File: src/rtl/seg_display_scan_if.sv
// Bundle of the display driver's data/control signals.
// The master side (counter/calculator logic) drives cnt_in, val_in, load
// and blank_en. The slave side (the display driver) returns the panel
// outputs, the load acknowledge, and a read-only view of its slot sequencer.
//
// Handshake: load is a single-cycle request and has no ready signal; the
// driver always accepts it. ld_ack is a one-cycle pulse that marks the first
// cycle in which the loaded value is on the display. Any number of loads may
// happen before that cycle, and only the newest one is shown and acked.
interface seg_display_scan_if;
  logic [3:0]  cnt_in;
  logic [11:0] val_in;
  logic        load;
  logic        blank_en;
  logic [3:0]  an;
  logic [6:0]  seg;
  logic        ld_ack;
  logic        dbg_slot;   // 0 = BLANK cycle, 1 = ON cycle
  logic [1:0]  dbg_dig;    // digit index of the current slot

  modport master (
    output cnt_in, val_in, load, blank_en,
    input  an, seg, ld_ack, dbg_slot, dbg_dig
  );

  modport slave (
    input  cnt_in, val_in, load, blank_en,
    output an, seg, ld_ack, dbg_slot, dbg_dig
  );
endinterface

File: src/rtl/seg_display_scan.sv
// Four-digit multiplexed seven-segment driver.
// Digit 0 shows the live counter nibble, which is re-captured once per
// frame. Digits 3..1 show a 12-bit value that changes only at a frame start,
// so a partially updated number is never on the panel. Every slot opens with
// a one-cycle blank to avoid ghosting between digits.
//
// The state registers describe the cycle currently shown on the outputs.
// Each clock edge computes the next slot and the panel image for that slot,
// and registers both together. No input reaches an output without passing
// through a register.
module seg_display_scan #(
  parameter int REFRESH_DIV = 4
) (
  input  logic               clk,
  input  logic               rst_n,
  seg_display_scan_if.slave  bus
);

  localparam int PW = (REFRESH_DIV > 2) ? $clog2(REFRESH_DIV) : 1;
  localparam logic [PW-1:0] PRE_LAST = PW'(REFRESH_DIV - 1);

  typedef enum logic {
    S_BLANK = 1'b0,
    S_ON    = 1'b1
  } slot_e;

  // Slot sequencer state
  slot_e       state_q, state_n;
  logic [PW-1:0] pre_q, pre_n;
  logic [1:0]  dig_q, dig_n;

  // Data path state
  logic [11:0] disp_q, disp_n;
  logic [11:0] pend_q, pend_n;
  logic        pend_v_q, pend_v_n;
  logic [3:0]  cnt_q, cnt_n;

  // Registered outputs
  logic [3:0]  an_q, an_n;
  logic [6:0]  seg_q, seg_n;
  logic        ack_q, ack_n;

  // Helper signals
  logic        pre_wrap;
  logic        frame_start;
  logic        cnt_cap;
  logic [3:0]  nib;
  logic        dark;

  // Active-low hex glyphs, {g,f,e,d,c,b,a}
  function automatic logic [6:0] hex7(input logic [3:0] v);
    logic [6:0] s;
    case (v)
      4'h0:    s = 7'b1000000;
      4'h1:    s = 7'b1111001;
      4'h2:    s = 7'b0100100;
      4'h3:    s = 7'b0110000;
      4'h4:    s = 7'b0011001;
      4'h5:    s = 7'b0010010;
      4'h6:    s = 7'b0000010;
      4'h7:    s = 7'b1111000;
      4'h8:    s = 7'b0000000;
      4'h9:    s = 7'b0010000;
      4'hA:    s = 7'b0001000;
      4'hB:    s = 7'b0000011;
      4'hC:    s = 7'b1000110;
      4'hD:    s = 7'b0100001;
      4'hE:    s = 7'b0000110;
      default: s = 7'b0001110;
    endcase
    return s;
  endfunction

  // Next slot: the prescaler counts the dwell, and the digit steps down
  // (3,2,1,0,3) each time the prescaler wraps
  always_comb begin
    pre_wrap    = (pre_q == PRE_LAST);
    pre_n       = pre_wrap ? '0 : pre_q + PW'(1);
    dig_n       = pre_wrap ? dig_q - 2'd1 : dig_q;
    state_n     = (pre_n == '0) ? S_BLANK : S_ON;
    frame_start = pre_wrap && (dig_q == 2'd0);
  end

  // Next data state: pending load capture, frame-synchronous apply,
  // and the counter snapshot taken during the digit-0 blank cycle
  always_comb begin
    disp_n   = disp_q;
    pend_n   = pend_q;
    pend_v_n = pend_v_q;
    ack_n    = 1'b0;
    cnt_cap  = (state_q == S_BLANK) && (dig_q == 2'd0);
    cnt_n    = cnt_cap ? bus.cnt_in : cnt_q;

    if (bus.load) begin
      pend_n   = bus.val_in;
      pend_v_n = 1'b1;
    end

    if (frame_start) begin
      if (bus.load) begin
        // A load arriving on the frame boundary goes straight to the display
        disp_n   = bus.val_in;
        pend_v_n = 1'b0;
        ack_n    = 1'b1;
      end else if (pend_v_q) begin
        disp_n   = pend_q;
        pend_v_n = 1'b0;
        ack_n    = 1'b1;
      end
    end
  end

  // Panel image for the next cycle, built from the next slot and next data
  always_comb begin
    an_n = 4'b1111;
    seg_n = 7'b1111111;
    nib  = 4'h0;
    dark = 1'b0;

    case (dig_n)
      2'd3: begin
        nib  = disp_n[11:8];
        dark = (disp_n[11:8] == 4'h0);
      end
      2'd2: begin
        nib  = disp_n[7:4];
        dark = (disp_n[11:4] == 8'h00);
      end
      2'd1: begin
        nib  = disp_n[3:0];
        dark = (disp_n == 12'h000);
      end
      default: begin
        nib  = cnt_n;
        dark = 1'b0;
      end
    endcase

    if (state_n == S_ON) begin
      an_n  = ~(4'b0001 << dig_n);
      seg_n = (bus.blank_en && dark) ? 7'b1111111 : hex7(nib);
    end
  end

  // Sequencer registers; reset parks on the digit-3 blank cycle
  always_ff @(posedge clk) begin
    if (!rst_n) begin
      state_q <= S_BLANK;
      pre_q   <= '0;
      dig_q   <= 2'd3;
    end else begin
      state_q <= state_n;
      pre_q   <= pre_n;
      dig_q   <= dig_n;
    end
  end

  // Data and output registers; reset drops any pending load with no ack
  always_ff @(posedge clk) begin
    if (!rst_n) begin
      disp_q   <= 12'h000;
      pend_q   <= 12'h000;
      pend_v_q <= 1'b0;
      cnt_q    <= 4'h0;
      an_q     <= 4'b1111;
      seg_q    <= 7'b1111111;
      ack_q    <= 1'b0;
    end else begin
      disp_q   <= disp_n;
      pend_q   <= pend_n;
      pend_v_q <= pend_v_n;
      cnt_q    <= cnt_n;
      an_q     <= an_n;
      seg_q    <= seg_n;
      ack_q    <= ack_n;
    end
  end

  assign bus.an       = an_q;
  assign bus.seg      = seg_q;
  assign bus.ld_ack   = ack_q;
  assign bus.dbg_slot = state_q;
  assign bus.dbg_dig  = dig_q;

endmodule
File: src/flat_wrapper.sv
// flat-port wrapper written by rule: the top's interface ports become plain ports
module seg_display_scan_flat 
#(
  parameter int REFRESH_DIV = 4
)
  (clk, rst_n, bus_cnt_in, bus_val_in, bus_load, bus_blank_en, bus_an, bus_seg, bus_ld_ack, bus_dbg_slot, bus_dbg_dig);
  seg_display_scan_if bus_i ();
  input  logic clk;
  input  logic rst_n;
  input wire logic [$bits(bus_i.cnt_in)-1:0] bus_cnt_in;
  input wire logic [$bits(bus_i.val_in)-1:0] bus_val_in;
  input wire logic [$bits(bus_i.load)-1:0] bus_load;
  input wire logic [$bits(bus_i.blank_en)-1:0] bus_blank_en;
  output wire logic [$bits(bus_i.an)-1:0] bus_an;
  output wire logic [$bits(bus_i.seg)-1:0] bus_seg;
  output wire logic [$bits(bus_i.ld_ack)-1:0] bus_ld_ack;
  output wire logic [$bits(bus_i.dbg_slot)-1:0] bus_dbg_slot;
  output wire logic [$bits(bus_i.dbg_dig)-1:0] bus_dbg_dig;
  assign bus_i.cnt_in = bus_cnt_in;
  assign bus_i.val_in = bus_val_in;
  assign bus_i.load = bus_load;
  assign bus_i.blank_en = bus_blank_en;
  assign bus_an = bus_i.an;
  assign bus_seg = bus_i.seg;
  assign bus_ld_ack = bus_i.ld_ack;
  assign bus_dbg_slot = bus_i.dbg_slot;
  assign bus_dbg_dig = bus_i.dbg_dig;
  seg_display_scan #(.REFRESH_DIV(REFRESH_DIV)) u_core (.clk(clk), .rst_n(rst_n), .bus(bus_i));
endmodule
File: config.mk
export PLATFORM = asap7
export DESIGN_NAME = seg_display_scan_flat
export DESIGN_NICKNAME = d
export VERILOG_FILES = /design/src/rtl/seg_display_scan_if.sv /design/src/rtl/seg_display_scan.sv /design/src/flat_wrapper.sv
export SDC_FILE = /design/constraint.sdc
export NUM_CORES = 1
export LEC_CHECK = 0
export ABC_AREA = 1
export BUFFER_PORTS_ARGS = -buffer_cell BUFx2_ASAP7_75t_R
export CAP_MARGIN = 0
export CORE_UTILIZATION = 41
export CORNER = BC
export CTS_BUF_LIST = BUFx8_ASAP7_75t_R
export DETAILED_ROUTE_END_ITERATION = 8
export MAX_ROUTING_LAYER = M5
export SYNTH_ARGS = -nofsm -noshare
export SYNTH_HDL_FRONTEND = slang
export SYNTH_SLANG_ARGS = --single-unit
File: constraint.sdc
# times in ps, capacitances in fF
create_clock -name clk -period 545 [get_ports clk]
set_clock_uncertainty 10 [all_clocks]
set_input_delay 54.5 -clock clk [delete_from_list [all_inputs] [get_ports clk]]
set_output_delay 54.5 -clock clk [all_outputs]
set_load 1 [all_outputs]
==> metrics.md, run 1 <==
| Metric | Value |
|---|---|
| Status | `complete, no violations` |
| DRT Wirelength | `583 um` |
| Wire length of the first global-routing pass | `just under 1000 um` |
| H-tree depth | `2` |
| Post-CTS setup buffer count | `0` |
| Min-Delay Endpoint | `u_core.bus.dbg_dig[0]` |
| Max-cap violation count | `0` |
| Switching share of power | `about 26%` |
| Via count | `about 2200` |
| TritonCTS Buffers | `5` |
| Ordered list of cells on the worst path | `BUFx2 > INVx2 > NAND2x2 > NAND3x2 > NAND2x1 > NAND2x1 > NAND2x1 > NAND2x1 > NOR2x1 > AOI21x1 > AOI21x1 > NAND2x2` |
| Comb pwr share | `between 10% and 20%` |
| Internal | `around 190 uW` |
| Relative slew slack | `55.85%` |
| Antenna viol nets, final | `0` |
| Leak | `roughly 25 nW` |
| I/O Pins | `35` |
| Pwr per Cell Area | `6088 nW/um^2` |
| Final-report setup violation count | `0` |
| Vias/cell | `around 5.7` |
| Mapped Nets | `~310` |
| Period utilization | `between 50 and 60%` |
| Share of layout cells above drive strength 1 | `26.01%` |
| Wirelength per Cell | `between 1 and 1.5 um` |
| Vias in the first global route | `2180` |
| Core Rows | `34` |
| Clk root buf | `BUFx8` |
| Core box area | `86.26 um^2` |
| Synth Warn # | `1` |
| Fmax | `between 3000 and 4000 MHz` |
| CP endpoint kind | `register` |
| Final hold violations | `0` |
| Yosys reg bits | `between 40 and 50` |
| Total power | `about 250 uW` |
| Hold path startpoint | `rst_n` |
| RSZ-0062 raised after global routing | `no` |
| TritonCTS clock tree | `built` |
| Sum Neg Setup Slack | `0 ps` |
| GRT Total Usage | `7.404%` |
| Pre-antenna DRT Iters | `2` |
| Tmin final | `305.2 ps` |
| Crit path top cell by count | `NAND2x1` |
| Gr ovfl total | `0` |
| Worst EP arrival | `323 ps` |
| CP Max Fanout | `20` |
| # diodes | `0` |
| Starting DRT DRC Count | `49` |
| R2r setup slk | `247 ps` |
| Peak supply drop | `1.513 mV` |
| Hold Path Stages | `2` |
| Seq/Total Area, Yosys | `36.65%` |
| Data required time of the critical path | `roughly 560 ps` |
| Count of unique library cells instantiated by Yosys | `25` |
| Synth Instances | `between 200 and 300` |
| Clock Sinks | `46` |
| Reg clk slew, reported paths | `between 10 and 15 ps` |
| Die area | `131.0 um^2` |
| Reg2reg path depth | `12` |
| FF-to-FF End | `u_core.bus.seg[3]` |
| Number of nets in the layout | `between 300 and 400` |
| Hold WC Path Type | `in -> reg` |
| Worst-Margin Slew | `approximately 140 ps` |
| Mapped Area | `about 37 um^2` |
| CP startpoint kind | `input port` |
| DRC viols | `0` |
| Initial Utilization | `a little over two fifths` |
| Slew Limit Fails | `0` |
| Reg-to-Reg Start | `u_core.pre_q[0]` |
| Fillers | `between 400 and 500` |
| Clk network pwr share | `roughly a third` |
| PortBufs | `34` |
| Clock tree buffer depth | `2` |
| Slowest stage delay, CP | `46 ps` |
| Crit Path Category | `in -> reg` |
| Placer Congestion | `approximately 0.59` |
| CTS Hold Bufs | `0` |
| CTS-repair resized insts | `0` |
| Hpwl dp | `~470 um` |
| Area grow syn2layout | `13.15%` |
| Die width | `11.45 um` |
| Skew-Pair Late Insertion Delay | `roughly 38 ps` |
| Die Y | `about 11 um` |
| Net Sw Power | `64.57 uW` |
| Mean Syn Cell Area | `0.1266 um^2` |
| Slowest CP cell | `NAND3x2` |
| Largest net degree at the start of global routing | `21` |
| Flop pwr share | `between 50% and 60%` |
layout make-up:
type | count | area (um^2) | area share, %
clock buffers | 5 | 0.8748 | 2.113
clock inverters | 3 | 0.1604 | 0.3873
inverters | 36 | 1.691 | 4.085
multi-input cells | 199 | 20.81 | 50.25
flip-flops and latches | 46 | 13.41 | 32.39
well taps | 68 | 1.983 | 4.789
repair buffers | 34 | 2.479 | 5.986
worst max-delay path by stage:
| stage | slack (ps) | cells past startpoint | to | from |
|---|---|---|---|---|
| after floorplan | 265 | 11 | u_core.bus.seg[0] | u_core.pre_q[0] |
| after global placement | 201 | 12 | u_core.bus.seg[0] | bus_load |
| after detailed placement | 197 | 12 | u_core.bus.seg[0] | bus_load |
| after CTS | 239 | 12 | u_core.bus.seg[3] | bus_load |
| after global routing | 223 | 12 | u_core.bus.seg[3] | bus_load |
| final | 240 | 12 | u_core.bus.seg[3] | bus_load |
registers in the layout, summed over array words and instances (netlist names):
register             flops
u_core.pend_q           12
u_core.pre_q             2
u_core.pend_v_q          1
u_core.bus.an            4
u_core.bus.seg           7
u_core.bus.dbg_slot      1
u_core.cnt_q             4
u_core.bus.dbg_dig       2
u_core.disp_q           12
u_core.bus.ld_ack        1
layer usage:
metal  global-route usage, %  routed length (um)
M7                         -                   0
M6                         -                   0
M5                     1.617                  15
M4                     1.713                  26
M3                     10.61                 265
M2                     13.86                 275
kinds of logic (layout without fill, tap and decap cells):
kind of cell | count (synthesis) | after routing | share of synthesized area [%]
AOI/OAI and AO/OA | 63 | 63 | 18.80
xor gates and xnor gates | 3 | 3 | 1.315
buffers and inverters | 44 | 78 | 6.494
and+or+nand+nor | 133 | 133 | 36.73
DFF | 46 | 46 | 36.65
synthesized netlist by cell type:
cell type | n | area, um^2
AND2x2 | 16 | 1.400
INVx2 | 3 | 0.1750
NAND3x1 | 4 | 0.6415
XOR2x2 | 2 | 0.3208
INVx3 | 1 | 0.07290
NOR2x1 | 49 | 4.287
BUFx2 | 5 | 0.3645
NOR3x1 | 6 | 0.9623
BUFx3 | 1 | 0.08748
NAND2x2 | 6 | 0.8748
NOR2x2 | 8 | 1.166
OAI22x1 | 1 | 0.1458
AND2x4 | 1 | 0.1458
INVx4 | 1 | 0.08748
XNOR2x2 | 1 | 0.1604
DFFHQNx1 | 46 | 13.41
BUFx4f | 2 | 0.2333
AND3x1 | 1 | 0.08748
NAND3x2 | 1 | 0.2916
NAND2x1 | 41 | 3.587
AOI21x1 | 16 | 1.866
OA21x2 | 4 | 0.4082
INVx1 | 31 | 1.356
AO21x1 | 15 | 1.312
OAI21x1 | 27 | 3.149
critical path, delay by kind of cell:
family | cells | cell delay [ps]
and+or+nand+nor | 8 | 167
buffers and inverters | 2 | 57
AOI/OAI and AO/OA | 2 | 38
through the flow:
step	setup WS, ps	std cells	cell area [um^2]	hold slack (ps)	utilization (%)
floorplan	264.5	289	36.60	31.40	-
global placement	200.9	383	40.37	32.32	46.81
detailed placement	196.6	383	40.37	32.78	46.81
CTS	239.4	391	41.41	29.31	48.01
global route	223.5	391	41.41	30.71	48.01
finish	239.8	391	41.41	28.96	48.01
layout by cell type, fill, tap and decap left out, types with 3 or more instances in the layout:
master and instances:
AOI21x1 16, AND2x2 16, INVx1 33, DFFHQNx1 46
OAI21x1 27, AO21x1 15, NAND3x1 4, NOR2x1 49
NAND2x1 41, NOR3x1 6, NAND2x2 6, BUFx2 34
NOR2x2 8, BUFx8 5, INVx2 3, OA21x2 4
power by group through the flow:
stage	Sequential (mW)	Combinational, mW	Clock (mW)
finish	0.135	0.0305	0.0870
global placement	0.139	0.0308	0
floorplan	0.138	0.0244	0
global route	0.135	0.0321	0.0915
detailed placement	0.139	0.0308	0
CTS	0.135	0.0309	0.0884
No activity file was read; power rests on OpenSTA's default activity.
==> run 2: changes to the inputs <==
clock period = 250 ps   (was 545 ps; I/O delays follow)
==> metrics.md, run 2 (synthesis gave the netlist of run 1 again) <==
| Metric | Value |
|---|---|
| R2r setup slk | `-0.1 ps (-247 ps)` |
| Slowest stage delay, CP | `49 ps (+3 ps)` |
| Starting DRT DRC Count | `50 (+2.0%)` |
| Slew Limit Fails | `0 (unchanged)` |
| PortBufs | `34 (unchanged)` |
| Min-Delay Endpoint | `u_core.pend_q[5]` |
| Period utilization | `100.0%` |
| Worst-Margin Slew | `54.91 ps (-86.37 ps)` |
| Worst path bufs/invs | `4 (+2)` |
| Gr ovfl total | `0 (unchanged)` |
| Via count | `2461 (+9.6%)` |
| Fillers | `486 (+7.3%)` |
| Failing checks | `negative setup slack` |
| Max-cap violation count | `0 (unchanged)` |
| Hold Path Stages | `4 (+2)` |
| Antenna viol nets, final | `0 (unchanged)` |
| Worst setup margin | `-0.1084 ps (-239.9 ps)` |
| RSZ-0062 raised after global routing | `yes` |
| DRT Wirelength | `634 um (+8.7%)` |
| Die Y | `11.45 um (unchanged)` |
| Area grow syn2layout | `30.08%` |
| Largest net degree at the start of global routing | `20 (-4.8%)` |
| Clock Sinks | `46 (unchanged)` |
| I/O Pins | `35 (unchanged)` |
| Fin util | `55.19% (+7.2 points)` |
| M4 WL | `32 um (+23%)` |
| Wirelength per Cell | `1.403 um (-5.9%)` |
| FF-to-FF End | `u_core.bus.seg[1]` |
| WL M3 | `293 um (+11%)` |
| Fmax | `approximately 4000 MHz` |
| Leak | `33.78 nW (+34%)` |
| Total power | `578.5 uW (+130%)` |
| H-tree depth | `2 (unchanged)` |
| Clock tree buffer depth | `2 (unchanged)` |
| CP endpoint kind | `register` |
| Share of layout cells above drive strength 1 | `39.58% (+14 points)` |
| Skew-Pair Late Insertion Delay | `37 ps (about the same)` |
| Reg clk slew, reported paths | `13 ps (about the same)` |
| GRT Total Usage | `8.137% (+0.73 points)` |
| Worst EP arrival | `267 ps (-56 ps)` |
| TritonCTS Buffers | `5 (unchanged)` |
| Multi-input gate area | `20.98 um^2 (+0.84%)` |
| Hold_ws | `3.081 ps (-25.88 ps)` |
| CP delay by family, top | `simple AND/OR/NAND/NOR gates` |
| Hold path startpoint | `bus_val_in[5]` |
| Final-report setup violation count | `1 (+1)` |
| Tmin final | `250.1 ps` |
| Pwr per Cell Area | `12150 nW/um^2 (+100%)` |
| CP startpoint kind | `register` |
| Slowest CP cell | `DFFHQNx2` |
| Die width | `11.45 um (unchanged)` |
| # diodes | `0 (unchanged)` |
| Relative slew slack | `82.84% (+27 points)` |
| Most common cell after layout, fill and taps aside | `BUFx3` |
| Register Area | `13.44 um^2 (+0.22%)` |
| Peak supply drop | `3.910 mV (+160%)` |
| Number of nets in the layout | `403 (+18%)` |
| DRC viols | `0 (unchanged)` |
| Vias/cell | `5.445 (-5.2%)` |
| Initial Utilization | `42.43% (unchanged)` |
| TritonCTS clock tree | `built` |
| Pre-antenna DRT Iters | `3 (+1)` |
| Hpwl dp | `515.5 um (+9.2%)` |
| Core Rows | `34 (unchanged)` |
| Hold WC Path Type | `in -> reg` |
| Clk root buf | `BUFx8` |
| Status | `finished, violations left` |
| Most frequent cells in the layout | `52 x BUFx3, 48 x NOR2x1, 44 x DFFHQNx1` |
| Die area | `131.0 um^2 (unchanged)` |
| CP Max Fanout | `6 (-70%)` |
| M2 Wirelength | `292 um (+6.2%)` |
| Final hold violations | `0 (unchanged)` |
| Placer Congestion | `0.5838 (-1.5%)` |
| Data required time of the critical path | `267 ps (-296 ps)` |
| Vias in the first global route | `2417 (+11%)` |
| Ordered list of cells on the worst path | `AND2x4 > NAND3x2 > BUFx6f > BUFx3 > OAI21x1 > AOI21x1 > NAND2x2 > INVx3 > BUFx3 > NOR2x1 > OAI21x1 > NAND3x1` |
| Reg-to-Reg Start | `u_core.bus.dbg_dig[0]` |
| DR top layer | `M5` |
| Wire length of the first global-routing pass | `1088 um (+12%)` |
| Sum Neg Setup Slack | `-0.1084 ps (-0.1084 ps)` |
| Reg2reg path depth | `12 (unchanged)` |
| Core box area | `86.26 um^2 (unchanged)` |
| Crit Path Category | `reg -> reg` |
==> run 2: how the worst max path moves through the flow <==
stage	start	cells past startpoint	endpoint	slack (ps)
floorplan	u_core.pre_q[0]	10	u_core.bus.seg[0]	-22
global route	u_core.pre_q[1]	13	u_core.bus.seg[0]	-8
CTS	u_core.pre_q[0]	11	u_core.bus.seg[5]	-0.9
finish	u_core.bus.dbg_dig[0]	12	u_core.bus.seg[1]	-0.1
global placement	u_core.pre_q[1]	11	u_core.bus.seg[5]	-3
detailed placement	u_core.pre_q[1]	11	u_core.bus.seg[5]	-6
==> run 2: what timing repair did <==
action,CTS,global route
setup buffers,2,5
resized for setup,5,1
endpoints found under the setup margin,3,6
hold buffers,0,0
pin swaps,4,8
==> run 2: cell type report <==
class	instances	share of cell area, %
clock buffers	6	2.205
clock inverters	2	0.2144
inverters	36	3.583
multi-input cells	199	44.07
flip-flops and latches	46	28.24
well taps	68	4.165
repair buffers	95	17.52
==> run 2: layer usage <==
| layer | track usage, % | vias to the layer above |
|---|---|---|
| M7 | - | - |
| M6 | - | 0 |
| M5 | 1.648 | 0 |
| M4 | 1.683 | 21 |
| M3 | 11.64 | 75 |
| M2 | 15.53 | 1280 |
| M1 | - | 1085 |
==> run 2: tightest hold or removal path, cell delays in order <==
cell     delay [ps]
BUFx2            11
NAND2x1           6
OA21x2           14
NOR2x1            6
==> run 2: metrics by stage <==
stage               area, um^2  instances  setup WS (ps)
finish                   47.60        452        -0.1084
global route             47.60        452         -7.977
CTS                      47.11        447        -0.9016
detailed placement       45.59        437         -5.994
global placement         45.59        437         -3.336
floorplan                36.68        289         -22.47
==> run 2: power by group <==
| part | switching [mW] | internal, mW |
|---|---|---|
| registers | 0.00471 | 0.288 |
| clock network | 0.0923 | 0.111 |
| logic | 0.0445 | 0.0380 |
==> run 3: changes to the inputs <==
HOLD_SLACK_MARGIN = 10.0   (was default)
==> metrics.md, run 3 (synthesis gave the netlist of run 1 again) <==
| Metric | Value |
|---|---|
| Fillers | `481 (-1.0%)` |
| Sum Neg Setup Slack | `-0.3362 ps (-0.2277 ps)` |
| Switching share of power | `24.50% (+0.052 points)` |
| Crit Path Category | `reg -> reg` |
| Hpwl dp | `515.5 um (unchanged)` |
| R2r setup slk | `-0.3 ps (about the same)` |
| CP endpoint kind | `register` |
| Initial Utilization | `42.43% (unchanged)` |
| Hold Path Stages | `4 (unchanged)` |
| Status | `finished, violations left` |
| Placer Congestion | `0.5838 (unchanged)` |
| Multi-input gate area | `20.98 um^2 (unchanged)` |
| Wirelength per Cell | `1.380 um (-1.6%)` |
| Tmin final | `250.3 ps (+0.2277 ps)` |
| Failing checks | `negative setup slack` |
| Comb pwr share | `14.8% (+0.5 points)` |
| Gr ovfl total | `0 (unchanged)` |
| Die Y | `11.45 um (unchanged)` |
| Reg2reg path depth | `12 (unchanged)` |
| Pwr per Cell Area | `12040 nW/um^2 (-0.95%)` |
| CP startpoint kind | `register` |
| Period utilization | `100.1% (about the same)` |
| Skew-Pair Late Insertion Delay | `37 ps (about the same)` |
| Data required time of the critical path | `267 ps (about the same)` |
| Max-cap violation count | `0 (unchanged)` |
| Reg-to-Reg Start | `u_core.bus.dbg_dig[0]` |
| Most common cell after layout, fill and taps aside | `BUFx3` |
| Flop pwr share | `50.2% (-0.4 points)` |
| Internal | `439.9 uW (+0.65%)` |
| Number of nets in the layout | `414 (+2.7%)` |
| Vias in the first global route | `2455 (+1.6%)` |
| Clock tree buffer depth | `2 (unchanged)` |
| Slowest stage delay, CP | `50 ps (about the same)` |
| Most frequent cells in the layout | `52 x BUFx3, 48 x NOR2x1, 45 x BUFx2` |
| RSZ-0062 raised after global routing | `yes` |
| Final hold violations | `0 (unchanged)` |
| Final-report setup violation count | `1 (unchanged)` |
| Hold_ws | `10.34 ps (+7.259 ps)` |
| Die width | `11.45 um (unchanged)` |
| Clock Sinks | `46 (unchanged)` |
| Clk network pwr share | `35.0% (about the same)` |
| Worst setup path startpoint | `u_core.bus.dbg_dig[0]` |
| Slew Limit Fails | `0 (unchanged)` |
| Post-place setup slack | `-5.994 ps (unchanged)` |
| Placed Area | `45.59 um^2 (unchanged)` |
| Largest net degree at the start of global routing | `20 (unchanged)` |
| Slowest CP cell | `DFFHQNx2` |
| M4 WL | `31 um (-3.1%)` |
| Share of layout cells above drive strength 1 | `41.27% (+1.7 points)` |
| Area grow syn2layout | `32.27%` |
| Pre-antenna DRT Iters | `3 (unchanged)` |
| Core box area | `86.26 um^2 (unchanged)` |
| CP Max Fanout | `6 (unchanged)` |
| Antenna viol nets, final | `0 (unchanged)` |
| WL M3 | `297 um (+1.4%)` |
| Die area | `131.0 um^2 (unchanged)` |
| # diodes | `0 (unchanged)` |
| TritonCTS Buffers | `5 (unchanged)` |
| Worst setup margin | `-0.3362 ps (-0.2277 ps)` |
| Register Area | `13.44 um^2 (unchanged)` |
| Fmax | `3995 MHz (about the same)` |
| DRT Wirelength | `639 um (+0.79%)` |
| Hold path startpoint | `bus_load` |
| Vias/cell | `5.425 (-0.35%)` |
| Net Sw Power | `142.8 uW (+0.93%)` |
| Wire length of the first global-routing pass | `1101 um (+1.2%)` |
| Reg clk slew, reported paths | `13 ps (about the same)` |
| Leak | `34.26 nW (+1.4%)` |
| Clk root buf | `BUFx8` |
| I/O Pins | `35 (unchanged)` |
| GRT Total Usage | `8.206% (+0.069 points)` |
| Core Rows | `34 (unchanged)` |
| TritonCTS clock tree | `built` |
| Via count | `2512 (+2.1%)` |
| Worst-Margin Slew | `54.97 ps (+0.05652 ps)` |
| Relative slew slack | `82.82% (about the same)` |
| Final Cell Area | `48.41 um^2 (+1.7%)` |
| Hold WC Path Type | `in -> reg` |
| DRC viols | `0 (unchanged)` |
| Starting DRT DRC Count | `48 (-4.0%)` |
| M2 Wirelength | `295 um (+1.0%)` |
| Ordered list of cells on the worst path | `AND2x4 > NAND3x2 > BUFx6f > BUFx3 > OAI21x1 > AOI21x1 > NAND2x2 > INVx3 > BUFx3 > NOR2x1 > OAI21x1 > NAND3x1` |
| Peak supply drop | `3.548 mV (-9.2%)` |
| Worst EP arrival | `267 ps (about the same)` |
| H-tree depth | `2 (unchanged)` |
| PortBufs | `34 (unchanged)` |
-- run 3: critical path: cells and delay by family (launching register included) --
| family | cells | cell delay, ps |
|---|---|---|
| and+or+nand+nor | 5 | 78 |
| DFF | 1 | 50 |
| AOI/OAI and AO/OA | 3 | 39 |
| buffers and inverters | 4 | 60 |
-- run 3: what timing repair did --
item,4_1_cts,5_1_grt
endpoints found under the setup margin,3,6
endpoints found under the hold margin,12,0
gates resized for setup,5,1
cloned,0,0
hold buffers,11,0
pin swaps,4,8
setup buffers,2,5
-- run 3: power by group through the flow --
stage          combinational (mW)  clock, mW  sequential [mW]
2_1_floorplan              0.0533          0            0.301
3_3_place_gp               0.0814          0            0.301
3_5_place_dp               0.0816          0            0.301
4_1_cts                    0.0855      0.207            0.293
5_1_grt                    0.0906      0.216            0.293
6_report                   0.0862      0.204            0.293
-- run 3: path summary, 6_finish.rpt --
check,endpoint
max,u_core.bus.seg[1]
min,u_core.pend_v_q
max reg2reg,u_core.bus.seg[1]
min reg2reg,u_core.cnt_q[3]
-- run 3: through the flow --
| step | power, mW | utilization [%] | cells |
|---|---|---|---|
| 2_1_floorplan | 0.3545 | - | 289 |
| 3_3_place_gp | 0.3826 | 52.86 | 437 |
| 3_5_place_dp | 0.3829 | 52.86 | 437 |
| 4_1_cts | 0.5854 | 55.54 | 458 |
| 5_1_grt | 0.6002 | 56.12 | 463 |
| 6_report | 0.5827 | 56.12 | 463 |
-- run 3: layout make-up --
type                            instances  area share [%]
Multi-Input combinational cell        199           43.34
Sequential cell                        46           27.77
Timing Repair Buffer                  106           18.89
Tap cell                               68           4.096
Inverter                               36           3.524
Clock buffer                            6           2.169
Clock inverter                          2          0.2108
-- run 3: metal layers --
layer	share of wire (%)	global-route usage [%]	vias to the layer above
M1	-	-	1107
M2	46	15.56	1312
M3	46	11.87	72
M4	4.9	1.683	21
M5	2.3	1.617	0
M6	0	-	0
M7	0	-	-
